**src/rtl/game_binary_entry_if.sv**
```systemverilog
// Player-side bundle for game_binary_entry: the button and random inputs,
// plus the display and verdict outputs.
interface game_binary_entry_if;
    logic       btn0;
    logic       btn1;
    logic [3:0] rnd;
    logic [3:0] value;
    logic [2:0] entry_bits;
    logic       result_pulse;
    logic       result_ok;

    modport master (
        output btn0, btn1, rnd,
        input  value, entry_bits, result_pulse, result_ok
    );

    modport slave (
        input  btn0, btn1, rnd,
        output value, entry_bits, result_pulse, result_ok
    );
endinterface

```
**src/rtl/game_binary_entry.sv**
```systemverilog
// game_binary_entry: shows a random digit 1-7, and the player keys in its
// 3-bit binary form MSB-first with the "0" and "1" buttons.
// Display codes: 0-9 digit, 10 correct, 11 error, 12 blank, 13 '?'.
// Optional feature: define GAME_BINARY_ENTRY_TIMEOUT_EN to abort a round
// when no bit arrives within TIMEOUT_TIME cycles.
module game_binary_entry #(
    parameter int COUNTER_LEN  = 26,
    parameter int DELAY_TIME   = 10_000_000,
    parameter int TIMEOUT_TIME = 50_000_000
) (
    input  logic                 clk,
    input  logic                 reset,
    game_binary_entry_if.slave   bus
);

    typedef enum logic [1:0] {
        ST_WAIT   = 2'd0,
        ST_SHOW   = 2'd1,
        ST_ENTRY  = 2'd2,
        ST_RESULT = 2'd3
    } state_t;

    localparam logic [3:0] CODE_OK    = 4'd10;
    localparam logic [3:0] CODE_ERR   = 4'd11;
    localparam logic [3:0] CODE_BLANK = 4'd12;
    localparam logic [3:0] CODE_ASK   = 4'd13;

    localparam logic [COUNTER_LEN-1:0] DELAY_CNT = COUNTER_LEN'(DELAY_TIME);
`ifdef GAME_BINARY_ENTRY_TIMEOUT_EN
    localparam logic [COUNTER_LEN-1:0] TIMEOUT_CNT = COUNTER_LEN'(TIMEOUT_TIME);
`else
    localparam logic [COUNTER_LEN-1:0] unused_timeout_cnt = COUNTER_LEN'(TIMEOUT_TIME);
`endif

    state_t                 state, state_nx;
    logic [COUNTER_LEN-1:0] counter, counter_nx;
    logic [1:0]             bit_cnt, bit_cnt_nx;
    logic [2:0]             target, target_nx;
    logic [1:0]             btn_prev;
    logic [3:0]             value_q, value_nx;
    logic [2:0]             entry_q, entry_nx;
    logic                   pulse_q, pulse_nx;
    logic                   ok_q, ok_nx;

    logic       press0, press1, single_press, press_bit;
    logic [2:0] rnd_target;
    logic       unused_rnd_msb;

    assign press0         = bus.btn0 & ~btn_prev[0];
    assign press1         = bus.btn1 & ~btn_prev[1];
    assign single_press   = press0 ^ press1;
    assign press_bit      = press1;
    assign rnd_target     = (bus.rnd[2:0] == 3'd0) ? 3'd5 : bus.rnd[2:0];
    assign unused_rnd_msb = bus.rnd[3];

    assign bus.value        = value_q;
    assign bus.entry_bits   = entry_q;
    assign bus.result_pulse = pulse_q;
    assign bus.result_ok    = ok_q;

    // Register bank: state, counters, round data and the button edge history.
    always_ff @(posedge clk) begin
        if (reset) begin
            state    <= ST_WAIT;
            counter  <= '0;
            bit_cnt  <= 2'd0;
            target   <= 3'd1;
            btn_prev <= 2'b11;
            value_q  <= CODE_BLANK;
            entry_q  <= 3'd0;
            pulse_q  <= 1'b0;
            ok_q     <= 1'b0;
        end else begin
            state    <= state_nx;
            counter  <= counter_nx;
            bit_cnt  <= bit_cnt_nx;
            target   <= target_nx;
            btn_prev <= {bus.btn1, bus.btn0};
            value_q  <= value_nx;
            entry_q  <= entry_nx;
            pulse_q  <= pulse_nx;
            ok_q     <= ok_nx;
        end
    end

    // Round sequencing: next state plus the next display/verdict values.
    always_comb begin
        state_nx   = state;
        counter_nx = counter;
        bit_cnt_nx = bit_cnt;
        target_nx  = target;
        value_nx   = value_q;
        entry_nx   = entry_q;
        pulse_nx   = 1'b0;
        ok_nx      = ok_q;

        case (state)
            ST_WAIT: begin
                value_nx   = CODE_BLANK;
                counter_nx = '0;
                if (single_press) begin
                    state_nx   = ST_SHOW;
                    target_nx  = rnd_target;
                    entry_nx   = 3'd0;
                    bit_cnt_nx = 2'd0;
                    ok_nx      = 1'b0;
                    value_nx   = {1'b0, rnd_target};
                end
            end

            ST_SHOW: begin
                value_nx = {1'b0, target};
                if (counter >= DELAY_CNT) begin
                    counter_nx = '0;
                    state_nx   = ST_ENTRY;
                    value_nx   = CODE_ASK;
                end else begin
                    counter_nx = counter + 1'b1;
                end
            end

            ST_ENTRY: begin
                if (single_press) begin
                    entry_nx[2'd2 - bit_cnt] = press_bit;
                    bit_cnt_nx = bit_cnt + 1'b1;
                    value_nx   = {3'b000, press_bit};
                    counter_nx = '0;
                    if (bit_cnt == 2'd2) begin
                        ok_nx      = ({entry_q[2:1], press_bit} == target);
                        value_nx   = ({entry_q[2:1], press_bit} == target) ? CODE_OK : CODE_ERR;
                        pulse_nx   = 1'b1;
                        state_nx   = ST_RESULT;
                    end
                end
`ifdef GAME_BINARY_ENTRY_TIMEOUT_EN
                else if (counter >= TIMEOUT_CNT) begin
                    value_nx   = CODE_ERR;
                    ok_nx      = 1'b0;
                    pulse_nx   = 1'b1;
                    counter_nx = '0;
                    state_nx   = ST_RESULT;
                end else begin
                    counter_nx = counter + 1'b1;
                end
`else
                else begin
                    counter_nx = '0;
                end
`endif
            end

            ST_RESULT: begin
                if (counter >= DELAY_CNT) begin
                    counter_nx = '0;
                    state_nx   = ST_WAIT;
                    value_nx   = CODE_BLANK;
                end else begin
                    counter_nx = counter + 1'b1;
                end
            end

            default: begin
                state_nx   = ST_WAIT;
                counter_nx = '0;
                value_nx   = CODE_BLANK;
            end
        endcase
    end

endmodule

```
**src/flat_wrapper.sv**
```systemverilog
// flat-port wrapper written by rule: the top's interface ports become plain ports
module game_binary_entry_flat 
#(
    parameter int COUNTER_LEN  = 26,
    parameter int DELAY_TIME   = 10_000_000,
    parameter int TIMEOUT_TIME = 50_000_000
)
  (clk, reset, bus_btn0, bus_btn1, bus_rnd, bus_value, bus_entry_bits, bus_result_pulse, bus_result_ok);
  game_binary_entry_if bus_i ();
  input  logic clk;
  input  logic reset;
  input wire logic [$bits(bus_i.btn0)-1:0] bus_btn0;
  input wire logic [$bits(bus_i.btn1)-1:0] bus_btn1;
  input wire logic [$bits(bus_i.rnd)-1:0] bus_rnd;
  output wire logic [$bits(bus_i.value)-1:0] bus_value;
  output wire logic [$bits(bus_i.entry_bits)-1:0] bus_entry_bits;
  output wire logic [$bits(bus_i.result_pulse)-1:0] bus_result_pulse;
  output wire logic [$bits(bus_i.result_ok)-1:0] bus_result_ok;
  assign bus_i.btn0 = bus_btn0;
  assign bus_i.btn1 = bus_btn1;
  assign bus_i.rnd = bus_rnd;
  assign bus_value = bus_i.value;
  assign bus_entry_bits = bus_i.entry_bits;
  assign bus_result_pulse = bus_i.result_pulse;
  assign bus_result_ok = bus_i.result_ok;
  game_binary_entry #(.COUNTER_LEN(COUNTER_LEN), .DELAY_TIME(DELAY_TIME), .TIMEOUT_TIME(TIMEOUT_TIME)) u_core (.clk(clk), .reset(reset), .bus(bus_i));
endmodule
```
**config.mk**
```make
export PLATFORM = asap7
export DESIGN_NAME = game_binary_entry_flat
export DESIGN_NICKNAME = d
export VERILOG_FILES = /design/src/rtl/game_binary_entry_if.sv /design/src/rtl/game_binary_entry.sv /design/src/flat_wrapper.sv
export SDC_FILE = /design/constraint.sdc
export NUM_CORES = 1
export LEC_CHECK = 0
export BUFFER_PORTS_ARGS = -buffer_cell BUFx2_ASAP7_75t_R
export CAP_MARGIN = 10
export CORE_ASPECT_RATIO = 0.8
export CORE_UTILIZATION = 27
export CORNER = TC
export CTS_CLUSTER_SIZE = 30
export DETAILED_ROUTE_END_ITERATION = 7
export PLACE_DENSITY_LB_ADDON = 0.05
export SLEW_MARGIN = 5
export SYNTH_ARGS = -nofsm -noshare
export SYNTH_HDL_FRONTEND = slang
export SYNTH_SLANG_ARGS = --single-unit
```
**constraint.sdc**
```tcl
# times in ps, capacitances in fF
create_clock -name clk -period 900 [get_ports clk]
set_clock_uncertainty 5 [all_clocks]
set_input_delay 225 -clock clk [delete_from_list [all_inputs] [get_ports clk]]
set_output_delay 225 -clock clk [all_outputs]
set_load 5 [all_outputs]
```
==> results of run 1 <==
## cell type report
type                       count  area [sq um]  share of cell area
clock buffer                   7         0.744              0.0221
inverter                      23          1.01              0.0299
sequential                    44          12.8               0.382
timing repair buffer          15          1.09              0.0326
multi-input combinational    155          15.8               0.472
tap                           68          1.98              0.0590
tie                            2        0.0875             0.00260
## state kept, by name (all words and copies together) (netlist names)
name	flops
u_core.btn_prev	2
u_core.bus.value	4
u_core.bus.result_pulse	1
u_core.bus.result_ok	1
u_core.bus.entry_bits	3
u_core.target	3
u_core.state	2
u_core.bit_cnt	2
u_core.counter	26
## power by group
group	total [W]	switching, W	internal, W	leakage (nW)
sequential	0.0000608	0.00000145	0.0000593	9.68
combinational	0.0000115	0.00000634	0.00000519	18.6
clock	0.0000324	0.0000182	0.0000142	0.870
total	0.000105	0.0000260	0.0000787	29.2
## cell usage in the layout, fill, tap and decap left out, types with 5 or more instances in the layout
| cell type | netlist | layout |
|---|---|---|
| DFFHQNx1 | 44 | 44 |
| INVx1 | 23 | 23 |
| AND3x1 | 22 | 22 |
| NAND2x1 | 19 | 19 |
| OR3x1 | 16 | 16 |
| BUFx2 | 7 | 15 |
| OR2x2 | 11 | 11 |
| AO21x1 | 10 | 10 |
| OA21x2 | 10 | 10 |
| AOI21x1 | 8 | 8 |
| AND2x2 | 8 | 8 |
| XOR2x2 | 7 | 7 |
| OAI21x1 | 7 | 7 |
| OR4x1 | 6 | 6 |
| NOR2x1 | 5 | 5 |
| BUFx4 | 0 | 5 |
## per-stage QoR
stage               std cells  setup slack (ps)  hold WS [ps]  area, sq um  total power (W)
global placement          307               433          55.2         32.8        0.0000749
CTS                       314               496          54.3         33.6         0.000106
global route              314               485          57.8         33.6         0.000108
detailed placement        307               434          54.5         32.8        0.0000748
floorplan                 232               476          51.4         30.4        0.0000725
finish                    314               496          54.4         33.6         0.000105
## worst max path at each step
| stage | from | end | slack [ps] | cells after the start |
|---|---|---|---|---|
| final | reset | u_core.counter[12] | 496 | 3 |
| after global routing | u_core.counter[0] | u_core.counter[22] | 485 | 6 |
| after CTS | reset | u_core.counter[12] | 496 | 3 |
| after detailed placement | reset | u_core.counter[12] | 434 | 3 |
| after global placement | reset | u_core.counter[12] | 433 | 3 |
| after floorplan | bus_btn1 | u_core.bus.value[1] | 476 | 6 |
## logic make-up after synthesis
| kind of cell | Yosys count | share of synthesized area |
|---|---|---|
| AO/OA/AOI/OAI | 44 | 0.161 |
| flip-flops | 44 | 0.423 |
| buffers and inverters | 31 | 0.0529 |
| other | 1 | 0.00144 |
| AND/OR/NAND/NOR | 102 | 0.314 |
| XOR/XNOR | 9 | 0.0476 |
## routing by layer
metal / global-route usage / routed length, um / up-vias
M5: 0.0137 / 15 / 0
M3: 0.0638 / 203 / 36
M6: 0 / 0 / 0
M7: 0 / 0 / -
M4: 0.0222 / 32 / 15
M2: 0.126 / 309 / 1038
M1: - / - / 822
==> impl_metrics.py, run 1 <==
metrics = {
    "sta": {
        "setup_viol": 0,
        "min_period_over_period": 0.449,
        "tns_ps": 0,
        "slew_headroom": 0.402,
        "fmax_ghz": 2.48,
        "slew_viol_final": 0,
        "worstMarginPinSlew_ps": 191,
        "final_hold_viol_count": 0,
        "min_period_ps": 404,
        "grt_setup_unrepaired": "false",
    },
    "yosys": {
        "syn_avg_cell_area_sq_um": 0.131,
        "ys_top_cells_by_count": "44 x DFFHQNx1, 23 x INVx1, 22 x AND3x1",
        "synth_top_cell_area_share": 0.423,
        "synthFlopType": "DFFHQNx1",
        "synth_most_common_cell": "DFFHQNx1",
        "synth_top_area_cell": "DFFHQNx1",
        "async_flop_share": 0,
        "synth.top_cells.by_area": "DFFHQNx1 42%, AND3x1 6.3%, NAND2x1 5.5%",
        "syn_area_sq_um": 30.3,
        "yosysSeqAreaShare": 0.423,
        "synth-seq-cells": 44,
        "synthCells": 231,
        "synth_warnings": 1,
        "synthDistinctLibCells": 31,
    },
    "clock_tree": {
        "post-cts-setup-buffer-count": 0,
        "cts_tree": "done",
        "cts_buffer_depth": 2,
        "clkTransAtPathRegs_ps": 25,
        "hold_buffers": 0,
        "clk_latency_ps": 57,
        "cts_resized": 0,
        "cts_sinks": 44,
        "htree_levels": 2,
        "cts_buffers": 5,
        "root_buffer": "BUFx4",
    },
    "setup_path": {
        "rr_worst_depth": 6,
        "cp.arrival_ps": 451,
        "cp.required_ps": 947,
        "regToRegSetupSlack_ps": 496,
        "timing.rr.end": "u_core.counter[22]",
        "worstPathMaxFanout": 25,
        "cpMaxStageDelayCell": "NOR3x1",
        "critPathLaunchType": "input port",
        "cp_slowest_stage_delay_ps": 94,
        "regToRegStartpoint": "u_core.counter[0]",
        "critPathCaptureType": "flip-flop",
        "crit_family": "simple AND/OR/NAND/NOR gates",
        "path_buf_inv": 1,
        "path_cells": "BUFx2, NOR3x1, OA211x2",
        "crit_type": "input port to flip-flop",
    },
    "floorplanning": {
        "rows": 34,
        "core_area_sq_um": 108,
        "die_h_um": 11.5,
        "die_area_sq_um": 159,
        "start_util": 0.281,
        "die_x_um": 13.8,
        "pin_count": 17,
    },
    "route": {
        "dr.first_iter.drc_count": 58,
        "via_count": 1911,
        "drt_wl_total_um": 560,
        "viasPerCell": 6.09,
        "postRouteAntennaNets": 0,
        "wire_per_inst_um": 1.78,
        "post-route-drc-count": 0,
        "dr.pass1.iters": 2,
    },
    "global_route": {
        "grt_overflow_total": 0,
        "grtUsageTotal": 0.0453,
        "grt_start_max_net_pins": 26,
        "grt_pass1_wl_um": 910,
        "grt_pass1_vias": 1797,
    },
    "cells_and_area": {
        "syn_to_final_growth_pct": 10.8,
        "drive_gt1_frac": 0.276,
        "n_antenna_cell": 0,
        "fill_cells": 515,
        "final_nets": 254,
        "post-route-util": 0.311,
    },
    "min_path": {
        "hold_depth": 1,
        "worstHoldStart": "u_core.bus.value[1]",
        "hold_path_class": "flip-flop to flip-flop",
        "whs_endpoint": "u_core.bus.value[1]",
    },
    "placed_design": {
        "finalWeightedCongestion": 0.538,
        "dpl.hpwl_um": 403,
        "portBuffers": 15,
    },
    "run_status": {
        "status": "completed",
    },
    "run": {
        "maxCapViolCount": 0,
    },
    "power": {
        "leakage_nw": 29.2,
        "power_density_mw_per_mm2": 3120,
        "vdd_drop_max_v": 0.000702,
    },
}
Note: power is estimated with default switching activity, not from simulation.
==> run 2: changes to the inputs <==
--- a/config.mk
+++ b/config.mk
@@ -5,6 +5,7 @@
 export SDC_FILE = /design/constraint.sdc
 export NUM_CORES = 1
 export LEC_CHECK = 0
+export ABC_AREA = 1
 export BUFFER_PORTS_ARGS = -buffer_cell BUFx2_ASAP7_75t_R
 export CAP_MARGIN = 10
 export CORE_ASPECT_RATIO = 0.8
==> constraint.sdc (replaced) <==
# times in ps, capacitances in fF
create_clock -name clk -period 380 [get_ports clk]
set_clock_uncertainty 5 [all_clocks]
set_input_delay 95 -clock clk [delete_from_list [all_inputs] [get_ports clk]]
set_output_delay 95 -clock clk [all_outputs]
set_load 5 [all_outputs]
==> run 2 against run 1 <==
  * Register-to-register slack worse by 430 ps
  * Non-clock buffer count grew 2
  * Synthesized area grew 21%
  * Die area is 17% higher
  * Cell count up 23%
==> impl_metrics.py, run 2 <==
metrics = {
    "sta": {
        "final_hold_viol_count": 0,
        "setup_viol": 0,
        "setup_ws_ps": 69.3,
        "min_period_over_period": 0.818,
        "fmax_ghz": 3.22,
        "grt_setup_unrepaired": "false",
        "tns_ps": 0,
        "hold_ws_ps": 53.7,
        "slew_headroom": 0.733,
        "slew_viol_final": 0,
        "worstMarginPinSlew_ps": 85.4,
        "min_period_ps": 311,
    },
    "global_route": {
        "grt_start_max_net_pins": 15,
        "grtUsageTotal": 0.0452,
        "grt_pass1_wl_um": 1030,
        "grt_overflow_total": 0,
        "grt_pass1_vias": 2045,
    },
    "route": {
        "viasPerCell": 5.67,
        "dr.pass1.iters": 2,
        "dr.first_iter.drc_count": 47,
        "drt_wl_total_um": 629,
        "wl_m2_um": 351,
        "post-route-drc-count": 0,
        "postRouteAntennaNets": 0,
        "m3_wirelength_um": 231,
        "wl_m4_um": 29,
        "via_count": 2190,
        "wire_per_inst_um": 1.63,
    },
    "power": {
        "power_density_mw_per_mm2": 6430,
        "power_w": 0.000257,
        "leakage_nw": 34.4,
        "vdd_drop_max_v": 0.00143,
    },
    "floorplanning": {
        "pin_count": 17,
        "rows": 38,
        "die_area_sq_um": 186,
        "start_util": 0.275,
        "core_area_sq_um": 133,
        "die_x_um": 15.0,
        "die_h_um": 12.4,
    },
    "setup_path": {
        "cp.arrival_ps": 354,
        "crit_start": "u_core.counter[16]",
        "crit_type": "flip-flop to flip-flop",
        "worstPathMaxFanout": 9,
        "critPathCaptureType": "flip-flop",
        "cpMaxStageDelayCell": "DFFHQNx1",
        "path_cells": "AND2x4, NAND3x1, OAI21x1, AOI21x1, NAND2x2, BUFx3, AO21x1, NOR2x2",
        "crit_family": "compound AO/OA/AOI/OAI gates",
        "regToRegStartpoint": "u_core.counter[16]",
        "cp_slowest_stage_delay_ps": 82,
        "regToRegSetupSlack_ps": 69,
        "critPathLaunchType": "flip-flop",
        "cp.required_ps": 423,
        "path_buf_inv": 1,
    },
    "yosys": {
        "ys_top_cells_by_count": "44 x DFFHQNx1, 44 x INVx1, 38 x NOR2x1",
        "synth_top_area_cell": "DFFHQNx1",
        "synthFlopType": "DFFHQNx1",
        "synth_warnings": 1,
        "synthDistinctLibCells": 33,
        "synth-seq-cells": 44,
        "syn_avg_cell_area_sq_um": 0.126,
        "syn_area_sq_um": 36.6,
        "synth_top_cell_area_share": 0.351,
        "synthCells": 291,
        "synth.top_cells.by_area": "DFFHQNx1 35%, NOR2x1 9.1%, NAND2x1 7.4%",
        "yosysSeqAreaShare": 0.351,
        "async_flop_share": 0,
    },
    "clock_tree": {
        "clkTransAtPathRegs_ps": 26,
        "root_buffer": "BUFx4",
        "hold_buffers": 0,
        "clk_latency_ps": 59,
        "cts_resized": 0,
        "cts_sinks": 44,
        "cts_tree": "done",
        "cts_buffers": 5,
        "cts_buffer_depth": 2,
        "post-cts-setup-buffer-count": 0,
        "htree_levels": 2,
    },
    "placed_design": {
        "dpl.hpwl_um": 474,
        "finalWeightedCongestion": 0.506,
        "portBuffers": 15,
        "place_ws_ps": 60.8,
    },
    "cells_and_area": {
        "fill_cells": 637,
        "final_nets": 317,
        "largest_register": "u_core.counter",
        "mostFrequentLayoutCells": "44 x INVx1, 44 x DFFHQNx1, 38 x NOR2x1",
        "syn_to_final_growth_pct": 9.28,
        "drive_gt1_frac": 0.239,
        "n_antenna_cell": 0,
        "largest_reg_flops": 26,
        "post-route-util": 0.301,
    },
    "run": {
        "maxCapViolCount": 0,
    },
    "min_path": {
        "hold_path_class": "input port to flip-flop",
        "worstHoldStart": "bus_btn0",
    },
    "run_status": {
        "status": "completed",
    },
}
-- run 2: cell count changes after synthesis, sizes merged, moves of 4 or more --
cell	delta
NOR2	+35
NAND2	+15
AO21	+5
AND2	+4
OR3	-11
OR2	-8
AOI21	+7
INV	+25
NAND3	+6
OA21	-8
OR4	-4
OAI21	+6
-- run 2: cell type report --
cell class / count / area (sq um) / area share
inverter: 48 / 2.17 / 0.0543
multi-input combinational: 191 / 20.6 / 0.515
timing repair buffer: 17 / 1.27 / 0.0317
clock inverter: 1 / 0.0729 / 0.00182
tie: 2 / 0.0875 / 0.00219
sequential: 44 / 12.8 / 0.321
tap: 76 / 2.22 / 0.0554
clock buffer: 7 / 0.744 / 0.0186
-- run 2: path summary, 6_finish.rpt --
path / cells past startpoint / end
max: 8 / u_core.counter[9]
min: 2 / u_core.btn_prev[0]
max reg2reg: 8 / u_core.counter[9]
min reg2reg: 1 / u_core.counter[23]
-- run 2: cells by family after synthesis --
family | synth area share
AO/OA/AOI/OAI | 0.141
XOR/XNOR | 0.0351
buffers and inverters | 0.0853
flip-flops | 0.351
other | 0.00120
AND/OR/NAND/NOR | 0.387
-- run 2: per-stage QoR --
stage / area [sq um] / std cells
after global placement: 39.2 / 378
after global routing: 40.0 / 386
final: 40.0 / 386
after floorplan: 36.6 / 292
after detailed placement: 39.2 / 378
after CTS: 40.0 / 386
-- run 2: power by group --
group	switching [W]	leakage (nW)	internal, W
registers	0.00000273	9.68	0.000140
logic	0.0000192	23.8	0.0000129
clock network	0.0000476	0.946	0.0000346
-- run 2: worst register-to-register path, delay by kind of cell (launching register included) --
family | cells | stage delay, ps
buf+inv | 1 | 36
compound gates | 3 | 93
flops | 1 | 82
simple gates | 4 | 85
-- run 2: routing by layer --
metal | GRT usage | share of wire
M2 | 0.125 | 0.56
M3 | 0.0649 | 0.37
M4 | 0.0173 | 0.046
M5 | 0.0176 | 0.027
M6 | 0 | 0
M7 | 0 | 0
==> run 3: changes to the inputs <==
==> constraint.sdc (replaced) <==
# times in ps, capacitances in fF
create_clock -name clk -period 318 [get_ports clk]
set_clock_uncertainty 5 [all_clocks]
set_input_delay 79.5 -clock clk [delete_from_list [all_inputs] [get_ports clk]]
set_output_delay 79.5 -clock clk [all_outputs]
set_load 5 [all_outputs]
==> run 3 against run 2 <==
  * Sequential power grew 19%
  * Setup slack worse by 38 ps
  * Final area grew 2.1%
  * Critical path depth unchanged
  * Combinational power up 27%
  * Count of clock-buffer cells in the layout up 1
  * Largest cell class unchanged
  * Largest power group unchanged
==> impl_metrics.py, run 3 (synthesized netlist as in run 2, its figures left out) <==
metrics = {
    "floorplanning": {
        "rows": 38,
        "start_util": 0.275,
        "pin_count": 17,
        "die_x_um": 15.0,
        "core_area_sq_um": 133,
        "die_area_sq_um": 186,
        "die_h_um": 12.4,
    },
    "cells_and_area": {
        "seq_area_sq_um": 12.8,
        "n_antenna_cell": 0,
        "mostFrequentLayoutCells": "44 x INVx1, 44 x DFFHQNx1, 38 x NOR2x1",
        "fill_cells": 627,
        "largest_register": "u_core.counter",
        "drive_gt1_frac": 0.256,
        "multi_input_area_sq_um": 20.6,
        "final_nets": 324,
        "final-instance-count-excl-fill": 393,
        "largest_reg_flops": 26,
        "syn_to_final_growth_pct": 11.6,
        "design_area_sq_um": 40.8,
    },
    "setup_path": {
        "crit_type": "flip-flop to flip-flop",
        "cp.arrival_ps": 328,
        "regToRegSetupSlack_ps": 31,
        "critPathCaptureType": "flip-flop",
        "worstPathMaxFanout": 10,
        "cp.required_ps": 360,
        "rr_worst_depth": 8,
        "timing.rr.end": "u_core.counter[9]",
        "critPathLaunchType": "flip-flop",
        "regToRegStartpoint": "u_core.counter[13]",
    },
    "clock_tree": {
        "clk_latency_ps": 58,
        "post-cts-setup-buffer-count": 0,
        "htree_levels": 2,
        "root_buffer": "BUFx4",
        "cts_buffer_depth": 2,
        "cts_buffers": 5,
        "hold_buffers": 0,
        "cts_tree": "done",
        "clkTransAtPathRegs_ps": 26,
        "cts_resized": 0,
        "cts_sinks": 44,
    },
    "route": {
        "dr.pass1.iters": 2,
        "post-route-drc-count": 0,
        "dr.first_iter.drc_count": 20,
        "drt_wl_total_um": 633,
        "via_count": 2233,
        "viasPerCell": 5.68,
        "wire_per_inst_um": 1.61,
        "postRouteAntennaNets": 0,
    },
    "run_status": {
        "status": "completed",
    },
    "power": {
        "vdd_drop_max_v": 0.00195,
        "power_w": 0.000327,
        "leakage_nw": 36.0,
        "power_density_mw_per_mm2": 8010,
    },
    "min_path": {
        "hold_path_class": "input port to flip-flop",
        "worstHoldStart": "bus_btn0",
        "hold_depth": 2,
        "whs_endpoint": "u_core.btn_prev[0]",
    },
    "sta": {
        "setup_viol": 0,
        "final_hold_viol_count": 0,
        "min_period_over_period": 0.901,
        "slew_headroom": 0.751,
        "worstMarginPinSlew_ps": 79.6,
        "fmax_ghz": 3.49,
        "grt_setup_unrepaired": "false",
        "slew_viol_final": 0,
        "tns_ps": 0,
        "min_period_ps": 287,
        "setup_ws_ps": 31.5,
    },
    "global_route": {
        "grtUsageTotal": 0.0446,
        "grt_pass1_wl_um": 1040,
        "grt_start_max_net_pins": 15,
        "grt_overflow_total": 0,
        "grt_pass1_vias": 2073,
    },
    "run": {
        "maxCapViolCount": 0,
    },
    "placed_design": {
        "portBuffers": 15,
        "dpl_cell_area_sq_um": 39.8,
        "finalWeightedCongestion": 0.511,
        "place_ws_ps": 17.0,
        "dpl.hpwl_um": 484,
        "dp.cells": 385,
    },
}
-- run 3: cell types whose count changed in the layout (fill, tap and decap cells not counted) --
cell and change:
BUFx10 +2, BUFx3 +7, INVx3 -1, BUFx4f -1
-- run 3: routing by layer --
layer / up-vias / GRT usage / routed length (um)
M1: 966 / - / -
M2: 1209 / 0.125 / 353
M3: 44 / 0.0675 / 240
M4: 14 / 0.0156 / 27
M5: 0 / 0.0120 / 11
M6: 0 / 0 / 0
M7: - / 0 / 0
-- run 3: final cells by class --
cell class,instances,area share
multi-input combinational,191,0.505
sequential,44,0.314
tap,76,0.0543
inverter,48,0.0532
timing repair buffer,24,0.0461
clock buffer,8,0.0254
tie,2,0.00214
-- run 3: where the power goes --
group / leakage, nW / switching [W] / total [W] / internal, W
clock network: 1.35 / 0.0000556 / 0.000116 / 0.0000605
logic: 25.0 / 0.0000240 / 0.0000409 / 0.0000169
registers: 9.68 / 0.00000257 / 0.000170 / 0.000168
total: 36.0 / 0.0000821 / 0.000327 / 0.000245
-- run 3: metrics by stage --
stage	utilization	hold WS, ps
finish	0.307	38.9
global route	0.307	35.2
CTS	0.307	36.7
detailed placement	0.299	58.3
global placement	0.299	58.6
floorplan	-	54.7
-- run 3: worst max-delay path by stage --
stage                             from                 end  slack, ps  cells after the start
CTS                 u_core.counter[13]   u_core.counter[9]         27                      8
global placement              bus_btn1    u_core.target[1]         19                      8
finish              u_core.counter[13]   u_core.counter[9]         31                      8
floorplan           u_core.counter[13]  u_core.counter[16]         43                      8
global route        u_core.counter[13]   u_core.counter[9]         17                      8
detailed placement            bus_btn1    u_core.target[1]         17                      8
-- run 3: worst max-delay path, stage by stage, from the launching register on --
cell and delay, ps:
DFFHQNx1 72, AND2x2 32, NAND3x1 19, OAI21x1 14
AOI21x1 33, NAND2x2 18, BUFx3 35, AO21x1 33
NOR2x2 11
